**src/rtl/exe_stage.sv**
```systemverilog
// Execute stage: Val2 shifter, ALU with NZCV status register, branch target adder,
// and the EXE/MEM pipeline register feeding the memory stage.
module exe_stage #(
    parameter int ADDRESS_LEN = 32
) (
    input  logic                   clk,
    input  logic                   rst,
    input  logic                   freeze,
    input  logic [ADDRESS_LEN-1:0] pc_in,
    input  logic [ADDRESS_LEN-1:0] val_rn,
    input  logic [ADDRESS_LEN-1:0] val_rm,
    input  logic                   immediate,
    input  logic [11:0]            shift_operand,
    input  logic [23:0]            signed_imm24,
    input  logic [3:0]             exe_cmd,
    input  logic                   s,
    input  logic                   b,
    input  logic                   mem_r_en,
    input  logic                   mem_w_en,
    input  logic                   wb_en,
    input  logic [3:0]             dst,
    output logic                   branch_taken,
    output logic [ADDRESS_LEN-1:0] branch_addr,
    output logic [3:0]             status_out,
    output logic [ADDRESS_LEN-1:0] alu_res_out,
    output logic [ADDRESS_LEN-1:0] val_rm_out,
    output logic [3:0]             dst_out,
    output logic                   wb_en_out,
    output logic                   mem_r_en_out,
    output logic                   mem_w_en_out
);

    localparam logic [3:0] OP_MOV = 4'b0001;
    localparam logic [3:0] OP_MVN = 4'b1001;
    localparam logic [3:0] OP_ADD = 4'b0010;
    localparam logic [3:0] OP_ADC = 4'b0011;
    localparam logic [3:0] OP_SUB = 4'b0100;
    localparam logic [3:0] OP_SBC = 4'b0101;
    localparam logic [3:0] OP_AND = 4'b0110;
    localparam logic [3:0] OP_ORR = 4'b0111;
    localparam logic [3:0] OP_EOR = 4'b1000;
    localparam int         MSB    = ADDRESS_LEN - 1;

    function automatic logic [ADDRESS_LEN-1:0] rotr(input logic [ADDRESS_LEN-1:0] v,
                                                    input logic [4:0] amt);
        return (v >> amt) | (v << (ADDRESS_LEN - 32'(amt)));
    endfunction

    function automatic logic [ADDRESS_LEN-1:0] shift_val(input logic [ADDRESS_LEN-1:0] v,
                                                         input logic [4:0] amt,
                                                         input logic [1:0] typ);
        logic signed [ADDRESS_LEN-1:0] v_s;
        v_s = $signed(v);
        case (typ)
            2'b00:   return v << amt;
            2'b01:   return v >> amt;
            2'b10:   return $unsigned(v_s >>> amt);
            default: return rotr(v, amt);
        endcase
    endfunction

    function automatic logic add_ovf(input logic a, input logic bb, input logic r);
        return (a == bb) && (r != a);
    endfunction

    function automatic logic sub_ovf(input logic a, input logic bb, input logic r);
        return (a != bb) && (r != a);
    endfunction

    logic [ADDRESS_LEN-1:0] val2;
    logic [ADDRESS_LEN:0]   sum;
    logic [ADDRESS_LEN-1:0] alu_res;
    logic                   c_new;
    logic                   v_new;
    logic                   op_valid;
    logic [3:0]             status_next;
    logic [ADDRESS_LEN-1:0] imm_sext;
    logic                   c_in;

    logic [3:0]             status_p1;
    logic [ADDRESS_LEN-1:0] alu_res_p1;
    logic [ADDRESS_LEN-1:0] val_rm_p1;
    logic [3:0]             dst_p1;
    logic                   wb_en_p1;
    logic                   mem_r_en_p1;
    logic                   mem_w_en_p1;

    assign c_in = status_p1[1];

    always_comb begin
        if (immediate) begin
            val2 = rotr(ADDRESS_LEN'(shift_operand[7:0]), {shift_operand[11:8], 1'b0});
        end else if (mem_r_en || mem_w_en) begin
            val2 = ADDRESS_LEN'(shift_operand);
        end else begin
            val2 = shift_val(val_rm, shift_operand[11:7], shift_operand[6:5]);
        end
    end

    // Subtraction uses Rn + ~Val2 + carry-in, so bit ADDRESS_LEN is NOT borrow directly.
    always_comb begin
        sum      = '0;
        alu_res  = '0;
        c_new    = status_p1[1];
        v_new    = status_p1[0];
        op_valid = 1'b1;
        case (exe_cmd)
            OP_MOV: alu_res = val2;
            OP_MVN: alu_res = ~val2;
            OP_AND: alu_res = val_rn & val2;
            OP_ORR: alu_res = val_rn | val2;
            OP_EOR: alu_res = val_rn ^ val2;
            OP_ADD, OP_ADC: begin
                sum     = {1'b0, val_rn} + {1'b0, val2}
                          + (ADDRESS_LEN+1)'((exe_cmd == OP_ADC) ? c_in : 1'b0);
                alu_res = sum[ADDRESS_LEN-1:0];
                c_new   = sum[ADDRESS_LEN];
                v_new   = add_ovf(val_rn[MSB], val2[MSB], alu_res[MSB]);
            end
            OP_SUB, OP_SBC: begin
                sum     = {1'b0, val_rn} + {1'b0, ~val2}
                          + (ADDRESS_LEN+1)'((exe_cmd == OP_SBC) ? c_in : 1'b1);
                alu_res = sum[ADDRESS_LEN-1:0];
                c_new   = sum[ADDRESS_LEN];
                v_new   = sub_ovf(val_rn[MSB], val2[MSB], alu_res[MSB]);
            end
            default: op_valid = 1'b0;
        endcase
        status_next = op_valid ? {alu_res[MSB], (alu_res == '0), c_new, v_new} : status_p1;
    end

    assign imm_sext     = {{(ADDRESS_LEN-24){signed_imm24[23]}}, signed_imm24};
    assign branch_addr  = pc_in + (imm_sext << 2);
    assign branch_taken = b;

    // EXE/MEM boundary
    always_ff @(posedge clk) begin
        if (rst) begin
            status_p1   <= '0;
            alu_res_p1  <= '0;
            val_rm_p1   <= '0;
            dst_p1      <= '0;
            wb_en_p1    <= 1'b0;
            mem_r_en_p1 <= 1'b0;
            mem_w_en_p1 <= 1'b0;
        end else if (!freeze) begin
            if (s) begin
                status_p1 <= status_next;
            end
            alu_res_p1  <= alu_res;
            val_rm_p1   <= val_rm;
            dst_p1      <= dst;
            wb_en_p1    <= wb_en;
            mem_r_en_p1 <= mem_r_en;
            mem_w_en_p1 <= mem_w_en;
        end
    end

    assign status_out   = status_p1;
    assign alu_res_out  = alu_res_p1;
    assign val_rm_out   = val_rm_p1;
    assign dst_out      = dst_p1;
    assign wb_en_out    = wb_en_p1;
    assign mem_r_en_out = mem_r_en_p1;
    assign mem_w_en_out = mem_w_en_p1;

endmodule

```
**config.mk**
```make
export PLATFORM = ihp-sg13g2
export DESIGN_NAME = exe_stage
export DESIGN_NICKNAME = d
export VERILOG_FILES = /design/src/rtl/exe_stage.sv
export SDC_FILE = /design/constraint.sdc
export NUM_CORES = 1
export LEC_CHECK = 0
export ABC_AREA = 1
export BUFFER_PORTS_ARGS = -buffer_cell sg13g2_buf_2
export CORE_MARGIN = 18
export CORE_UTILIZATION = 50
export CTS_BUF_LIST = sg13g2_buf_16
export DETAILED_ROUTE_END_ITERATION = 7
export GPL_TIMING_DRIVEN = 0
export PLACE_DENSITY_LB_ADDON = 0.08
export SETUP_SLACK_MARGIN = 0.1
export SYNTH_ARGS = -nofsm -noshare
export SYNTH_HDL_FRONTEND = slang
export SYNTH_SLANG_ARGS = --single-unit
```
**constraint.sdc**
```tcl
create_clock -name clk -period 7 [get_ports clk]
set_clock_uncertainty 0.1 [all_clocks]
set_input_delay 1.4 -clock clk [delete_from_list [all_inputs] [get_ports clk]]
set_output_delay 1.4 -clock clk [all_outputs]
set_load 0.005 [all_outputs]
```
; Word-level counts from Yosys, hierarchy flattened
; Cells that the tools add are included.
[op_classes]
addsub = 7
n_eq_ne = 15
shift = 6
n_mux = 9
n_bitwise = 7
reduce_logical = 11
[ops]
columns = cell, count
row1 = 32-bit one-hot mux with 7 select lines, 1
row2 = 32-bit bitwise OR, 3
row3 = 32-bit one-hot mux with 3 select lines, 1
row4 = 32-bit by 32-bit adder with 33-bit output, 2
row5 = 33-bit by 1-bit adder with 33-bit output, 2
row6 = 32-bit two-way mux, 2
row7 = 32-bit adder, 1
row8 = 32-bit AND, 1
row9 = 32-bit logical NOT, 1
row10 = 32-bit NOT, 1
row11 = 32-bit by 32-bit << shifter with 32-bit output, 1
row12 = 32-bit by 5-bit << shifter with 32-bit output, 1
row13 = 8-bit by 32-bit << shifter with 32-bit output, 1
row14 = 32-bit by 5-bit right shift with 32-bit output, 1
row15 = 8-bit by 5-bit right shift with 32-bit output, 1
row16 = 32-bit by 5-bit >>> shifter with 32-bit output, 1
row17 = 32-bit bitwise XOR, 1
row18 = "4-bit by 3-bit == test with 1-bit output, second input constant", 4
row19 = "6-bit by 5-bit subtractor with 7-bit output, first input constant", 2
row20 = 9-bit OR reduction, 1
row21 = "4-bit by 2-bit == test with 1-bit output, second input constant", 2
row22 = "4-bit == test, second input constant", 2
row23 = "4-bit by 1-bit == test with 1-bit output, second input constant", 1
row24 = 1-bit one-hot mux with 2 select lines, 2
row25 = other kinds (13), 19
[word_totals]
reg_bits = 75
in_bits = 149
output_inout_bits = 108
elab_cells = 63

; Depth between registers and ports, before layout
; Gate-level depths: netlist of run 1.
[logic_depth]
depth_word = 12
depth_mapped = 63
ltp_nobuf = 61

; Worst setup path before layout of run 1
; No wires, ideal clock.
[synth_path]
kind = input port to output port
from = input pc_in[3]
to = output branch_addr[31]
arrival_ps = 4492
t_required_ps = 5500
path_slack_ps = 1008
path_stages = 39
n_path_buf = 0
path_cell_list = xor2_1 -> inv_1 -> o21ai_1 -> and2_1 -> a21o_1 -> and2_1 -> a21o_1 -> o21ai_1 -> a21oi_1 -> nand2_1 -> nand2_1 -> inv_1 -> a21oi_1 -> nand2_1 -> nand2_1 -> inv_1 -> a21oi_1 -> inv_1 -> (+3 left out) -> a21oi_1 -> o21ai_1 -> nand2_1 -> nand3_1 -> nand4_1 -> nand3_1 -> nand4_1 -> nand3_1 -> nand3_1 -> nand3_1 -> nor2b_1 -> nand3_1 -> nand2_1 -> nand3_1 -> nand2_1 -> nand2_1 -> o21ai_1 -> xor2_1
[synth_between]
elab_chain_cells = 1
[synth_lines]
columns = item, line
row1 = from (decl), 9  ; input logic [ADDRESS_LEN-1:0] pc_in,
row2 = 32-bit adder, 133  ; assign branch_addr = pc_in + (imm_sext << 2);
row3 = to (decl), 23  ; output logic [ADDRESS_LEN-1:0] branch_addr,
; No other way between the ends.

; Worst setup path after layout of run 1
[layout_path]
from = input shift_operand[7]
to = register status_p1[2] (netlist: status_out[2])
[layout_between]
elab_chain_cells = 11
word_cells_on_any_way = 22
classes_between = add/sub (5) / shift (6) / mux (4) / bitwise (6) / reduce/logical (1)
[layout_lines]
columns = item, line
row1 = from (decl), 13  ; input logic [11:0] shift_operand,
row2 = 6-bit by 5-bit subtractor with 7-bit output, 46  ; return (v >> amt) | (v << (ADDRESS_LEN - 32'(amt)));
row3 = 32-bit by 32-bit << shifter with 32-bit output, 46
row4 = 32-bit bitwise OR, 46
row5 = 32-bit one-hot mux with 3 select lines, 54  ; case (typ)
row6 = 32-bit two-way mux, 93  ; end else if (mem_r_en || mem_w_en) begin
row7 = 32-bit two-way mux *, 91  ; if (immediate) begin
row8 = 32-bit NOT, "109, 121"
row9 = 32-bit by 32-bit adder with 33-bit output, 121  ; sum = {1'b0, val_rn} + {1'b0, ~val2}
row10 = 33-bit by 1-bit adder with 33-bit output, 122  ; + (ADDRESS_LEN+1)'((exe_cmd == OP_SBC) ? c_in : 1'b1);
row11 = 32-bit one-hot mux with 7 select lines *, 107  ; case (exe_cmd)
row12 = 32-bit logical NOT *, 129  ; status_next = op_valid ? {alu_res[MSB], (alu_res == '0), c_new, v_new} : status_p1;
row13 = to (signal assigned), 148  ; status_p1 <= status_next;
row14 = to (decl), 80  ; logic [3:0] status_p1;
; Mark *: on every way between the ends. The rest lies on a longest branch, timed or not.
; A chain may end at the register's enable or synchronous reset.

==> results.sh, run 1 <==
export IMPL_rows=60
export IMPL_synthesis_area_mm2=0.0260
export IMPL_max_cap_violations=0
export IMPL_cp_arrival_ns=6.54
export IMPL_worst_hold_slack_ns=0.189
export IMPL_synthTopCellsByArea="nand2_1 14%, dfrbpq_1 14%, o21ai_1 12%"
export IMPL_cts_tree="built"
export IMPL_coreArea_mm2=0.0516
export IMPL_clock_path_buffers=2
export IMPL_synth_seq_cells=75
export IMPL_startpoint_type="primary input"
export IMPL_dp_hpwl_um=74000
export IMPL_slew_headroom_pct=78.0
export IMPL_vias=19600
export IMPL_antenna_left=0
export IMPL_utilization_pct=59.0
export IMPL_dr_pass1_iters=5
export IMPL_routabilityCongestion=0.724
export IMPL_die_area_mm2=0.0697
export IMPL_die_w_um=264
export IMPL_hold_class="flip-flop to flip-flop"
export IMPL_fin_crit_ns=6.53
export IMPL_drcViolationCount=0
export IMPL_crit_path_frequent_cell="nand2_2"
export IMPL_clock_sinks=75
export IMPL_clkLatencyLatePin_ns=0.22
export IMPL_finalSetupViolations=0
export IMPL_leakage_nw=1440
export IMPL_crit_path_top_delay_cell="nor3_1"
export IMPL_fmax_ghz=0.153
export IMPL_dp_slack_ns=0.185
export IMPL_cp_top_family="simple AND/OR/NAND/NOR gates"
export IMPL_initial_core_util_pct=50.4
export IMPL_routed_via_density=6.34
export IMPL_nFillCells=3239
export IMPL_drv_fanout=1
export IMPL_drt_first_iter_violations=1986
export IMPL_violations="fanout limit"
export IMPL_antenna_found_initial=0
export IMPL_crit_fanout=8
export IMPL_wirelength_um=86900
export IMPL_tapCellCount=0
export IMPL_io_pins=257
export IMPL_grt_overflow=0
export IMPL_finalSetupTns_ns=0
export IMPL_grt_pass1_vias=18600
export IMPL_path_clk_slew_ns=0.03
export IMPL_required_ns=7.00
export IMPL_yosys_area_top_type="nand2_1"
export IMPL_worstSetupPathType="primary input to flip-flop"
export IMPL_yosysTopAreaCellShare_pct=14.4
export IMPL_worst_slack_ns=0.465
export IMPL_dpl_cell_area_mm2=0.0296
export IMPL_htree_levels=4
export IMPL_hold_viol=0
export IMPL_n_antenna_cell=0
export IMPL_synth_seq_area_share_pct=14.1
export IMPL_nets=3233
export IMPL_cts_buffers=17
export IMPL_wire_per_inst_um=28.1
export IMPL_rsz0062_at_grt="yes"
export IMPL_track_usage_pct=15.9
export IMPL_worstMarginPinSlew_ns=0.551
export IMPL_slew_viol_final=0
export IMPL_cts_root_buf="buf_16"
export IMPL_numPortBuffers=235
export IMPL_power_density_mw_per_mm2=62.9
export IMPL_period_share_pct=93.4
export IMPL_final_layout_size_suffix_gt1_share_pct=16.5
export IMPL_area_delta_synth_final_pct=17.1
export IMPL_design_area_mm2=0.0305
export IMPL_grt_pass1_wl_um=128000
export IMPL_syn_area_per_cell_um2=9.90
export IMPL_die_y_um=264
export IMPL_max_stage_delay_ns=0.31
export IMPL_status="finished with violations"
export IMPL_yosysWarnings=1
export IMPL_grt_max_degree=17
export IMPL_ir_worst_vdd_v=0.00167
export IMPL_postCtsHoldBufs=0
export IMPL_end_kind="flip-flop"
export IMPL_path_buf_inv=10
export IMPL_synthDistinctLibCells=37
export IMPL_syn_instance_count=2626
==> path summary, 6_finish.rpt <==
path              cells past startpoint  slack [ns]            end        startpoint
setup / recovery                     52        0.47  status_out[2]  shift_operand[7]
hold / removal                        2        0.19  val_rm_out[6]     val_rm_out[6]
setup reg to reg                     41        3.12  status_out[2]     status_out[1]
hold reg to reg                       2        0.19  val_rm_out[6]     val_rm_out[6]
==> kinds of logic (layout without fill, tap and decap cells) <==
family	count (synthesis)	after routing	share of synthesized area [%]
and+or+nand+nor	1281	1281	40.6
AOI/OAI and AO/OA	724	724	27.0
buffers and inverters	486	873	14.8
DFF	75	75	14.1
xor gates and xnor gates	53	53	2.96
muxes	6	6	0.419
other	1	75	0.0279
==> worst register-to-register path, delay by kind of cell (launching register included) <==
| kind | cells | stage delay, ns |
|---|---|---|
| simple gates | 35 | 2.97 |
| compound gates | 3 | 0.30 |
| flops | 1 | 0.25 |
| xor+xnor | 1 | 0.09 |
| buf+inv | 2 | 0.08 |
==> flip-flops by register name, indices dropped and copies added (netlist names) <==
signal,cells
alu_res_out,32
dst_out,4
wb_en_out,1
mem_r_en_out,1
mem_w_en_out,1
val_rm_out,32
status_out,4
==> per-layer routing <==
metal / wire length (um) / GRT usage [%]
Metal5: 1160 / 0.328
Metal4: 9810 / 2.64
Metal3: 39800 / 26.5
Metal2: 36100 / 35.3
==> cells in the mapped netlist, drive strengths merged <==
library cell  count
a21o             32
a221oi           38
o21ai           336
nor2            278
nand4            12
buf             182
xor2             23
nor3             22
nand3b            8
nand2           640
nor2b            27
a22oi            39
nand2b           58
inv             304
nand3           182
and3              5
a21oi           279
dfrbpq           75
tiehi             1
xnor2            30
nor4              7
mux2              6
and2             31
or2              11
==> report_power, final <==
part	total (mW)	internal, mW	switching [mW]
logic	0.767	0.279	0.488
registers	0.625	0.615	0.00992
clock network	0.523	0.352	0.170
total	1.91	1.25	0.667
==> metrics by stage <==
stage	instances	total power [mW]
2_1_floorplan	2700	1.11
3_3_place_gp	2935	1.34
3_5_place_dp	3061	1.37
4_1_cts	3083	1.90
5_1_grt	3087	2.01
6_report	3087	1.91
==> layout by cell type, fill, tap and decap left out, types with 17 or more instances in the layout <==
cell,netlist,final
o21ai_1,336,336
inv_2,18,18
buf_16,7,24
buf_8,20,20
xnor2_1,30,30
nand2_1,516,515
and2_1,31,31
nand2_2,124,125
inv_1,276,281
nand3_1,182,182
buf_2,19,257
buf_4,18,18
nand2b_1,57,57
a21oi_1,266,262
tiehi,1,75
nor3_1,21,21
xor2_1,23,23
buf_1,118,245
a22oi_1,39,39
nor2b_1,26,25
nor2_1,262,262
a21o_1,32,31
a221oi_1,38,38
a21oi_2,13,17
dfrbpq_1,75,75
==> what timing repair did <==
action / in CTS / in global routing
endpoints found under the setup margin: 0 / 7
hold endpoints to repair: 0 / 0
gates resized for setup: 0 / 10
setup buffers: 0 / 4
==> layout make-up <==
type	instances	area (um^2)	share of cell area (%)
flip-flops and latches	75	3670	12.1
tie cells	75	544	1.79
plain buffers	182	2080	6.83
multi-input cells	2064	18500	60.8
clock buffers	17	771	2.53
clock inverters	5	27.2	0.0894
inverters	304	1770	5.82
repair buffers	365	3080	10.1
Power figures use the tool's default switching activity.
==> run 2, diff against run 1 <==
--- a/config.mk
+++ b/config.mk
@@ -7,8 +7,10 @@
 export LEC_CHECK = 0
 export ABC_AREA = 1
 export BUFFER_PORTS_ARGS = -buffer_cell sg13g2_buf_2
+export CELL_PAD_IN_SITES_DETAIL_PLACEMENT = 0
+export CELL_PAD_IN_SITES_GLOBAL_PLACEMENT = 1
 export CORE_MARGIN = 18
-export CORE_UTILIZATION = 50
+export CORE_UTILIZATION = 44
 export CTS_BUF_LIST = sg13g2_buf_16
 export DETAILED_ROUTE_END_ITERATION = 7
 export GPL_TIMING_DRIVEN = 0
==> run 2 against run 1 <==
Net effect:
- the flow still finishes with violations (fanout limit)
- global-route usage is 1.0 points lower
- sequential share of layout area hardly changed
- non-clock buffer count is 1 higher
- final cell count hardly changed
- largest power group unchanged
- critical endpoint is now branch_addr[31]
- clock power is 1% lower
- first-iteration DRC count is 15% lower
- utilization is 7.0 points lower
- critical path depth is 11 lower
==> results.sh, run 2 (synthesis results as in run 1) <==
export IMPL_hp_start="mem_w_en_out"
export IMPL_timing_rr_start="status_out[1]"
export IMPL_cts_root_buf="buf_16"
export IMPL_routabilityCongestion=0.661
export IMPL_finalSetupTns_ns=0
export IMPL_io_pins=257
export IMPL_worstMarginPinSlew_ns=0.481
export IMPL_clock_sinks=75
export IMPL_drt_first_iter_violations=1690
export IMPL_violations="fanout limit"
export IMPL_worstHoldPathCells=2
export IMPL_drv_fanout=1
export IMPL_initial_core_util_pct=44.3
export IMPL_numPortBuffers=235
export IMPL_crit_fanout=3
export IMPL_coreArea_mm2=0.0586
export IMPL_cts_tree="built"
export IMPL_reg2reg_depth=41
export IMPL_grt_overflow=0
export IMPL_r2r_end="status_out[2]"
export IMPL_hold_viol=0
export IMPL_drcViolationCount=0
export IMPL_worstSetupPathType="primary input to primary output"
export IMPL_clkLatencyLatePin_ns=0.22
export IMPL_antenna_found_initial=0
export IMPL_status="finished with violations"
export IMPL_required_ns=5.50
export IMPL_nets=3234
export IMPL_die_y_um=279
export IMPL_grt_pass1_wl_um=132000
export IMPL_wirelength_um=90500
export IMPL_dr_pass1_iters=7
export IMPL_r2r_slack_ns=3.06
export IMPL_layout_common_cells="514 x nand2_1, 336 x o21ai_1, 281 x inv_1"
export IMPL_crit_path_top_delay_cell="o21ai_1"
export IMPL_hold_path_end="mem_w_en_out"
export IMPL_cts_buffers=17
export IMPL_final_layout_size_suffix_gt1_share_pct=16.8
export IMPL_hold_class="flip-flop to flip-flop"
export IMPL_dp_hpwl_um=77600
export IMPL_worst_hold_slack_ns=0.187
export IMPL_slew_headroom_pct=80.8
export IMPL_startpoint_type="primary input"
export IMPL_finalSetupViolations=0
export IMPL_grt_max_degree=17
export IMPL_die_area_mm2=0.0779
export IMPL_cp_arrival_ns=4.98
export IMPL_vias=19400
export IMPL_postCtsHoldBufs=0
export IMPL_antenna_left=0
export IMPL_leakage_nw=1860
export IMPL_max_stage_delay_ns=0.14
export IMPL_power_density_mw_per_mm2=62.7
export IMPL_rsz0062_at_grt="yes"
export IMPL_area_delta_synth_final_pct=17.2
export IMPL_grt_pass1_vias=18600
export IMPL_ir_worst_vdd_v=0.00166
export IMPL_clock_path_buffers=2
export IMPL_fin_crit_ns=6.48
export IMPL_htree_levels=4
export IMPL_rows=64
export IMPL_period_share_pct=92.5
export IMPL_tapCellCount=0
export IMPL_n_antenna_cell=0
export IMPL_wire_per_inst_um=29.3
export IMPL_final_common_cell="nand2_1"
export IMPL_die_w_um=279
export IMPL_slew_viol_final=0
export IMPL_routed_via_density=6.28
export IMPL_track_usage_pct=14.9
export IMPL_fmax_ghz=0.154
export IMPL_end_kind="primary output"
export IMPL_path_clk_slew_ns=0.02
export IMPL_max_cap_violations=0
==> run 2: through the flow <==
step           total power, mW  cells  worst slack (ns)  area [um^2]  util, %
5_1_grt                   2.02   3088            0.0691        30500     52.0
2_1_floorplan             1.11   2700              1.01        26500        -
6_report                  1.91   3088             0.524        30500     52.0
4_1_cts                   1.90   3083             0.252        30400     51.8
3_5_place_dp              1.38   3061            0.0994        29600     50.5
3_3_place_gp              1.35   2935             0.409        28700     48.9
==> run 2: worst max path at each step <==
stage	start	endpoint	slack [ns]
3_3_place_gp	signed_imm24[1]	branch_addr[31]	0.41
2_1_floorplan	pc_in[3]	branch_addr[31]	1.01
6_report	pc_in[3]	branch_addr[31]	0.52
3_5_place_dp	shift_operand[7]	status_out[2]	0.1
5_1_grt	pc_in[3]	branch_addr[31]	0.07
4_1_cts	pc_in[3]	branch_addr[31]	0.25
==> run 2: critical path, delay by kind of cell <==
kind	cells	cell delay (ns)
AND/OR/NAND/NOR	20	1.63
XOR/XNOR	2	0.25
AO/OA/AOI/OAI	13	1.39
buffers and inverters	6	0.32
==> run 2: cell type report <==
class / instances / area [um^2]
fillers: 3870 / 28200
tie cells: 75 / 544
clock buffers: 17 / 771
plain buffers: 182 / 2080
flip-flops and latches: 75 / 3670
repair buffers: 366 / 3100
multi-input cells: 2064 / 18500
clock inverters: 5 / 27.2
inverters: 304 / 1770
==> run 2: layer usage <==
metal	up-vias	wire [um]	global-route usage (%)	share of wire (%)
Metal1	9467	-	-	-
Metal5	-	802	0.214	0.89
Metal3	1056	42200	25.4	47
Metal4	85	8590	1.22	9.5
Metal2	8774	38800	33.7	43
==> run 2: power breakdown <==
part / switching [mW] / internal, mW
registers: 0.00960 / 0.615
logic: 0.492 / 0.279
clock network: 0.162 / 0.352
==> run 2: repair_timing <==
action                                  4_1_cts  5_1_grt
setup buffers                                 0        5
endpoints found under the setup margin        0        8
gates resized for setup                       0       19
